$ cat src/rtl/bcd_timer_ctrl.sv
// Stopwatch / countdown sequencer for a chain of NDIG cascaded BCD digits.
// Optional lap capture is built when BCD_TIMER_LAP_EN is defined.
module bcd_timer_ctrl #(
    parameter int NDIG     = 4,
    parameter int PRESCALE = 100000,
    parameter int PW       = 17
) (
    input  logic              clk,
    input  logic              rst,
    input  logic              start,
    input  logic              stop,
    input  logic              clear,
    input  logic              load,
    input  logic [4*NDIG-1:0] preset,
    input  logic              mode,
`ifdef BCD_TIMER_LAP_EN
    input  logic              lap,
    output logic [4*NDIG-1:0] lap_digits,
    output logic              lap_valid,
`endif
    output logic [4*NDIG-1:0] digits,
    output logic [1:0]        state,
    output logic              running,
    output logic              done
);

    typedef enum logic [1:0] {
        S_IDLE  = 2'd0,
        S_RUN   = 2'd1,
        S_PAUSE = 2'd2,
        S_DONE  = 2'd3
    } state_t;

    localparam logic [PW-1:0] PRESC_LAST = PW'(PRESCALE - 1);

    state_t            state_q, state_d;
    logic [PW-1:0]     presc_q, presc_d;
    logic [4*NDIG-1:0] digits_q, digits_d;
    logic              running_q, done_q, done_d;

    logic [4*NDIG-1:0] stepped, preset_clean;
    logic              at_term, stepped_term, en;
    logic [3:0]        term_digit;

    // Valid/ready does not apply here: every command is a one-cycle pulse,
    // acted on the edge it is sampled, priority clear > load > stop > start.

    // Carry/borrow ripple: digit i moves only when all lower digits sit at
    // the wrap value for the current direction.
    always_comb begin
        stepped      = digits_q;
        preset_clean = '0;
        at_term      = 1'b1;
        stepped_term = 1'b1;
        en           = 1'b1;
        term_digit   = mode ? 4'd9 : 4'd0;
        for (int i = 0; i < NDIG; i++) begin
            if (en) begin
                if (mode)
                    stepped[4*i +: 4] = (digits_q[4*i +: 4] == 4'd9) ? 4'd0 : digits_q[4*i +: 4] + 4'd1;
                else
                    stepped[4*i +: 4] = (digits_q[4*i +: 4] == 4'd0) ? 4'd9 : digits_q[4*i +: 4] - 4'd1;
            end
            en      = en & (digits_q[4*i +: 4] == term_digit);
            at_term = at_term & (digits_q[4*i +: 4] == term_digit);
            preset_clean[4*i +: 4] = (preset[4*i +: 4] > 4'd9) ? 4'd9 : preset[4*i +: 4];
        end
        for (int i = 0; i < NDIG; i++)
            stepped_term = stepped_term & (stepped[4*i +: 4] == term_digit);
    end

    always_comb begin
        state_d  = state_q;
        digits_d = digits_q;
        presc_d  = presc_q;
        done_d   = 1'b0;
        if (clear) begin
            state_d  = S_IDLE;
            digits_d = '0;
            presc_d  = '0;
        end else if (load && state_q != S_RUN) begin
            digits_d = preset_clean;
            state_d  = (state_q == S_PAUSE) ? S_PAUSE : S_IDLE;
        end else if (stop && state_q == S_RUN) begin
            state_d = S_PAUSE;
        end else if (start && state_q == S_IDLE) begin
            presc_d = '0;
            if (at_term) begin
                state_d = S_DONE;
                done_d  = 1'b1;
            end else begin
                state_d = S_RUN;
            end
        end else if (start && state_q == S_PAUSE) begin
            // Resume keeps the retained prescaler phase.
            state_d = S_RUN;
        end else if (state_q == S_RUN) begin
            if (presc_q == PRESC_LAST) begin
                presc_d  = '0;
                digits_d = stepped;
                if (stepped_term) begin
                    state_d = S_DONE;
                    done_d  = 1'b1;
                end
            end else begin
                presc_d = presc_q + 1'b1;
            end
        end
    end

    always_ff @(posedge clk) begin
        if (rst) begin
            state_q   <= S_IDLE;
            presc_q   <= '0;
            digits_q  <= '0;
            running_q <= 1'b0;
            done_q    <= 1'b0;
        end else begin
            state_q   <= state_d;
            presc_q   <= presc_d;
            digits_q  <= digits_d;
            running_q <= (state_d == S_RUN);
            done_q    <= done_d;
        end
    end

`ifdef BCD_TIMER_LAP_EN
    logic [4*NDIG-1:0] lap_digits_q;
    logic              lap_valid_q;

    always_ff @(posedge clk) begin
        if (rst || clear) begin
            lap_digits_q <= '0;
            lap_valid_q  <= 1'b0;
        end else if (lap && state_q == S_RUN) begin
            lap_digits_q <= digits_q;
            lap_valid_q  <= 1'b1;
        end
    end

    assign lap_digits = lap_digits_q;
    assign lap_valid  = lap_valid_q;
`endif

    assign digits  = digits_q;
    assign state   = state_q;
    assign running = running_q;
    assign done    = done_q;

endmodule
$ cat config.mk
export PLATFORM = asap7
export DESIGN_NAME = bcd_timer_ctrl
export DESIGN_NICKNAME = d
export VERILOG_FILES = /design/src/rtl/bcd_timer_ctrl.sv
export SDC_FILE = /design/constraint.sdc
export NUM_CORES = 1
export LEC_CHECK = 0
export ABC_AREA = 1
export BUFFER_PORTS_ARGS = -buffer_cell BUFx4_ASAP7_75t_R
export CAP_MARGIN = 20
export CORE_MARGIN = 2
export CORE_UTILIZATION = 40
export CORNER = WC
export DETAILED_ROUTE_END_ITERATION = 10
export GPL_ROUTABILITY_DRIVEN = 0
export GPL_TIMING_DRIVEN = 0
export PLACE_DENSITY = 0.64
export SYNTH_ARGS = -nofsm -noshare
export SYNTH_HDL_FRONTEND = slang
export SYNTH_SLANG_ARGS = --single-unit
$ cat constraint.sdc
# times in ps, capacitances in fF
create_clock -name clk -period 1614 [get_ports clk]
set_clock_uncertainty 10 [all_clocks]
set_input_delay 322.8 -clock clk [delete_from_list [all_inputs] [get_ports clk]]
set_output_delay 322.8 -clock clk [all_outputs]
set_load 1 [all_outputs]
# Word level (Yosys, flattened, before mapping)
# Cells that the tools add are included.
[word_totals] ff_bits=37 in_bits=23 output_inout_bits=20 wordCells=109
[op_classes] addsub=9 magnitude_cmp=4 eq_ne=21 mux=46 bitwise=8 n_reduce_logical=16
[ops] cell="16-bit 2-to-1 mux" n=6
[ops] cell="4-bit 2-to-1 mux" n=20
[ops] cell="17-bit 2-to-1 mux" n=4
[ops] cell="4-bit == test" n=8
[ops] cell="2-bit 2-to-1 mux" n=10
[ops] cell="17-bit by 1-bit adder with 17-bit output, second input constant" n=1
[ops] cell="17-bit == test, second input constant" n=1
[ops] cell="4-bit by 1-bit adder with 4-bit output, second input constant" n=4
[ops] cell="4-bit == test, second input constant" n=4
[ops] cell="4-bit greater-than comparator, second input constant" n=4
[ops] cell="4-bit logical NOT" n=4
[ops] cell="4-bit by 1-bit subtractor with 4-bit output, second input constant" n=4
[ops] cell="2-bit != test, second input constant" n=4
[ops] cell="1-bit bitwise AND" n=6
[ops] cell="1-bit 2-to-1 mux" n=6
[ops] cell="2-bit nonzero test" n=3
[ops] cell="5-bit AND reduction" n=1
[ops] cell="2-bit by 1-bit == test with 1-bit output, second input constant" n=2
[ops] cell="1-bit logical AND" n=4
[ops] cell="4-bit AND reduction" n=1
[ops] cell="4-bit OR reduction" n=1
[ops] cell="2-bit == test, second input constant" n=1
[ops] cell="2-bit logical NOT" n=1
[ops] cell="2-bit by 1-bit != test with 1-bit output, second input constant" n=1
[ops] cell="other kinds (2)" n=3

# Longest topological paths before layout
[depth] ltp_word=17 mapped_depth=15 ltp_nobuf=14

# Least setup slack after synthesis
# Ideal clock, no wire load.
[synth_timing] path_kind="input-to-reg" from="input mode" to="register state_q[1], in the netlist state[1]" t_arrival_ps=711.7 setup_slack_ps=862.2 path_stages=13 n_path_buf=1 cell_sequence="BUFx6f > INVx4 > AOI21x1 > NAND2x2 > NOR3x2 > XOR2x2 > INVx1 > NAND2x1 > OAI21x1 > NAND3x1 > AOI21x1 > OAI21x1 > NOR2x2"
[synth_between] elab_chain_len=15 word_cells_on_any_way=31 cone_classes="eq/ne: 8; mux: 17; bitwise: 6"
[synth_lines] element="start, declared" line_no="15" source="input logic mode,"
[synth_lines] element="4-bit 2-to-1 mux" line_no="56" source="term_digit = mode ? 4'd9 : 4'd0;"
[synth_lines] element="4-bit == test" line_no="64, 65"
[synth_lines] element="4-bit 2-to-1 mux / 1-bit bitwise AND (equally long branches)" line_no="58, 64, 65"
[synth_lines] element="4-bit == test, or another cell as far along" line_no="69" source="stepped_term = stepped_term & (stepped[4*i +: 4] == term_digit);"
[synth_lines] element="1-bit bitwise AND, or another cell as far along" line_no="69"
[synth_lines] element="1-bit bitwise AND / 4-bit == test (equally long branches)" line_no="69"
[synth_lines] element="1-bit bitwise AND" line_no="69"
[synth_lines] element="2-bit 2-to-1 mux" line_no="101" source="if (stepped_term) begin"
[synth_lines] element="2-bit 2-to-1 mux" line_no="98" source="if (presc_q == PRESC_LAST) begin"
[synth_lines] element="2-bit 2-to-1 mux" line_no="97" source="end else if (state_q == S_RUN) begin"
[synth_lines] element="2-bit 2-to-1 mux" line_no="94" source="end else if (start && state_q == S_PAUSE) begin"
[synth_lines] element="2-bit 2-to-1 mux (*)" line_no="86" source="end else if (start && state_q == S_IDLE) begin"
[synth_lines] element="2-bit 2-to-1 mux (*)" line_no="84" source="end else if (stop && state_q == S_RUN) begin"
[synth_lines] element="2-bit 2-to-1 mux (*)" line_no="81" source="end else if (load && state_q != S_RUN) begin"
[synth_lines] element="2-bit 2-to-1 mux (*)" line_no="77" source="if (clear) begin"
[synth_lines] element="end signal, assigned" line_no="119" source="state_q <= state_d;"
[synth_lines] element="end, declared" line_no="36" source="state_t state_q, state_d;"
# Every way passes the cells marked *; elsewhere a longest branch is shown, timed or not.
# A chain may end at the register's enable or synchronous reset.

# Worst setup path in the final report
# Ends and elaborated chain as after synthesis.

==> results.sh <==
export IMPL_cts_post_setup_buffers_inserted=0
export IMPL_ctsHtreeMaxLevel=2
export IMPL_finalCritPeriodShare_pct=44.0
export IMPL_maxClockFrequency_mhz=1410
export IMPL_syn_mean_instance_area_um2=0.111
export IMPL_dr_first_iter_drc_count=47
export IMPL_clk_pin_slew_ps=37
export IMPL_route_m4_wl_um=76
export IMPL_clkLatencyLatePin_ps=82
export IMPL_initial_core_util_pct=41.1
export IMPL_final_min_clock_period_ps=710
export IMPL_topRoutingLayerUsed="M5"
export IMPL_timing_max_cap_violations=0
export IMPL_synth_seq_cells=37
export IMPL_post_route_drc_count=0
export IMPL_yosys_warnings=1
export IMPL_post_route_cells_drive_above_1_share_pct=28.2
export IMPL_tritoncts="done"
export IMPL_ioPinCount=43
export IMPL_design_die_area_um2=234
export IMPL_dr_total_vias=3865
export IMPL_rr_startpoint="presc_q[1]$_SDFFE_PP0P_"
export IMPL_routedLengthm2_um=484
export IMPL_power_density_cell_area_mw_per_mm2=1030
export IMPL_first_global_vias=3564
export IMPL_number_of_buffers_inserted_for_hold_repair_after_clock_tree_synthesis=0
export IMPL_syn_num_nets=481
export IMPL_worst_hold_startpoint="presc_q[12]$_SDFFE_PP0P_"
export IMPL_status="finished, final reports clean"
export IMPL_reg2reg_setup_slack_ps=1012
export IMPL_placed_area_um2=57.6
export IMPL_combined_global_route_utilization_of_all_metal_layers_pct=5.69
export IMPL_total_power_uw=60.4
export IMPL_first_pass_iters=3
export IMPL_timing_final_max_slew_violations=0
export IMPL_final_report_setup_violation_count=0
export IMPL_slew_headroom_pct=51.4
export IMPL_std_cell_rows=41
export IMPL_static_leakage_power_nw=722
export IMPL_cts_path_max_buffers=2
export IMPL_hp_class="flip-flop to flip-flop"
export IMPL_grt_overflow_total=0
export IMPL_clock_tree_root_cell="BUFx4_ASAP7_75t_R"
export IMPL_unique_masters_post_synth=37
export IMPL_start_kind="input port"
export IMPL_chipHeight_um=15.3
export IMPL_syn_instance_count=458
export IMPL_io_buffer_count=41
export IMPL_r2r_endpoint="digits[10]$_SDFFE_PP0P_"
export IMPL_numCtsBuffers=5
export IMPL_timing_critical_path_required_ps=1663
export IMPL_grt_pass1_wl_um=1750
export IMPL_worstMarginPinSlew_ps=156
export IMPL_fin_tns_setup_ps=0
export IMPL_holdPathEnd="presc_q[12]$_SDFFE_PP0P_"
export IMPL_vias_per_cell=6.56
export IMPL_setup_repair_after_global_routing_missed_its_margin="false"
export IMPL_wl_per_cell_um=1.86
export IMPL_flow_area_growth_from_synthesis_pct=15.1
export IMPL_grt_start_max_net_pins=13
export IMPL_die_width_um=15.3
export IMPL_cts_sinks=37
export IMPL_setup_worst_path_class="input port to flip-flop"
export IMPL_synth_cell_area_um2=51.0
export IMPL_reg2reg_depth=10
export IMPL_detailroute_wirelength_m3_um=506
export IMPL_final_nets=529
export IMPL_worst_path_max_fanout=10
export IMPL_fin_hold_viols=0
export IMPL_post_route_cell_area_um2=58.8
export IMPL_final_cell_mix="NAND2x1_ASAP7_75t_R (69), INVx1_ASAP7_75t_R (61), BUFx4_ASAP7_75t_R (46)"
export IMPL_sequential_cell_area_fraction_in_the_yosys_report_pct=21.1
export IMPL_postRouteWirelength_um=1100
export IMPL_fin_worst_hold_slack_ps=73.4
export IMPL_place_hpwl_um=882
export IMPL_antenna_left=0
export IMPL_worstSetupEndpointType="flip-flop"
export IMPL_data_arrival_at_the_endpoint_of_the_critical_path_ps=759
export IMPL_final_common_cell="NAND2x1_ASAP7_75t_R"
export IMPL_diodes=0
export IMPL_placeable_area_um2=124
export IMPL_cts_resized_gates=0
export IMPL_min_delay_path_depth=1
export IMPL_ir_drop_mv=0.447
## where the power goes
group          internal [mW]  switching, mW  total (mW)
clock network         0.0103        0.00775      0.0181
logic                0.00794         0.0114      0.0200
registers             0.0219       0.000397      0.0224
## per-layer routing
metal	vias to the layer above	GRT usage [%]
M1	1591	-
M2	2081	14.0
M3	163	10.9
M4	30	1.39
M5	0	1.34
M6	0	0
M7	-	0
## kinds of logic after synthesis
logic type / after synthesis / share of synthesized area (%)
flip-flops: 37 / 21.1
AO/OA/AOI/OAI: 138 / 30.2
XOR/XNOR: 4 / 1.26
AND/OR/NAND/NOR: 182 / 36.4
buffers and inverters: 97 / 11.1
## synthesized netlist by cell type, drive strengths merged
cell type	instances	share of area, %
NAND2	75	14
INV	72	6.9
NOR2	42	7.5
AOI21	39	8.9
DFFHQN	37	21
OAI21	35	8.0
AO21	27	4.6
BUF	25	4.2
OA21	19	3.8
AND3	18	3.1
AND2	12	2.2
NAND3	12	3.8
NOR3	11	4.0
OA211	8	1.8
AO221	5	1.4
OR3	5	0.89
XOR2	4	1.3
AND4	2	0.40
AOI211	2	0.69
OR2	2	0.34
OR4	2	0.40
AO32	1	0.23
AOI221	1	0.40
OAI22	1	0.29
OR5	1	0.23
## critical path: stages
cell	delay, ps
BUFx6f_ASAP7_75t_R	30
INVx4_ASAP7_75t_R	32
AOI21x1_ASAP7_75t_R	37
NAND2x2_ASAP7_75t_R	59
NOR3x2_ASAP7_75t_R	51
INVx1_ASAP7_75t_R	27
OAI21x1_ASAP7_75t_R	21
INVx1_ASAP7_75t_R	28
NAND2x1_ASAP7_75t_R	20
OAI21x1_ASAP7_75t_R	37
NAND3x1_ASAP7_75t_R	23
AOI21x1_ASAP7_75t_R	22
OAI21x1_ASAP7_75t_R	25
NOR2x2_ASAP7_75t_R	17
## how the worst max path moves through the flow
stage | depth (start not counted) | to | from
detailed placement | 14 | state[1]$_SDFF_PP0_ | mode
floorplan | 13 | state[1]$_SDFF_PP0_ | mode
global placement | 14 | state[1]$_SDFF_PP0_ | mode
finish | 14 | state[1]$_SDFF_PP0_ | mode
global route | 14 | state[1]$_SDFF_PP0_ | mode
CTS | 14 | state[1]$_SDFF_PP0_ | mode
## registers in the layout, summed over array words and instances, names as in the netlist
register and count:
state 2, running 1, presc_q 17, digits 16, done 1
## through the flow
| step | instances | setup WS [ps] | utilization [%] |
|---|---|---|---|
| global placement | 581 | 821 | 46.3 |
| finish | 589 | 904 | 47.3 |
| CTS | 589 | 906 | 47.3 |
| global route | 589 | 886 | 47.3 |
| detailed placement | 581 | 816 | 46.3 |
| floorplan | 458 | 862 | - |
## final cells by class
cell class,count,area [µm²]
Timing Repair Buffer,41,4.18
Tap cell,82,2.39
Fill cell,698,65.6
Sequential cell,37,10.8
Inverter,72,3.51
Multi-Input combinational cell,324,34.6
Clock buffer,7,1.06
Buffer,25,2.13
Clock inverter,1,0.0729
Power figures use the tool's default switching activity.
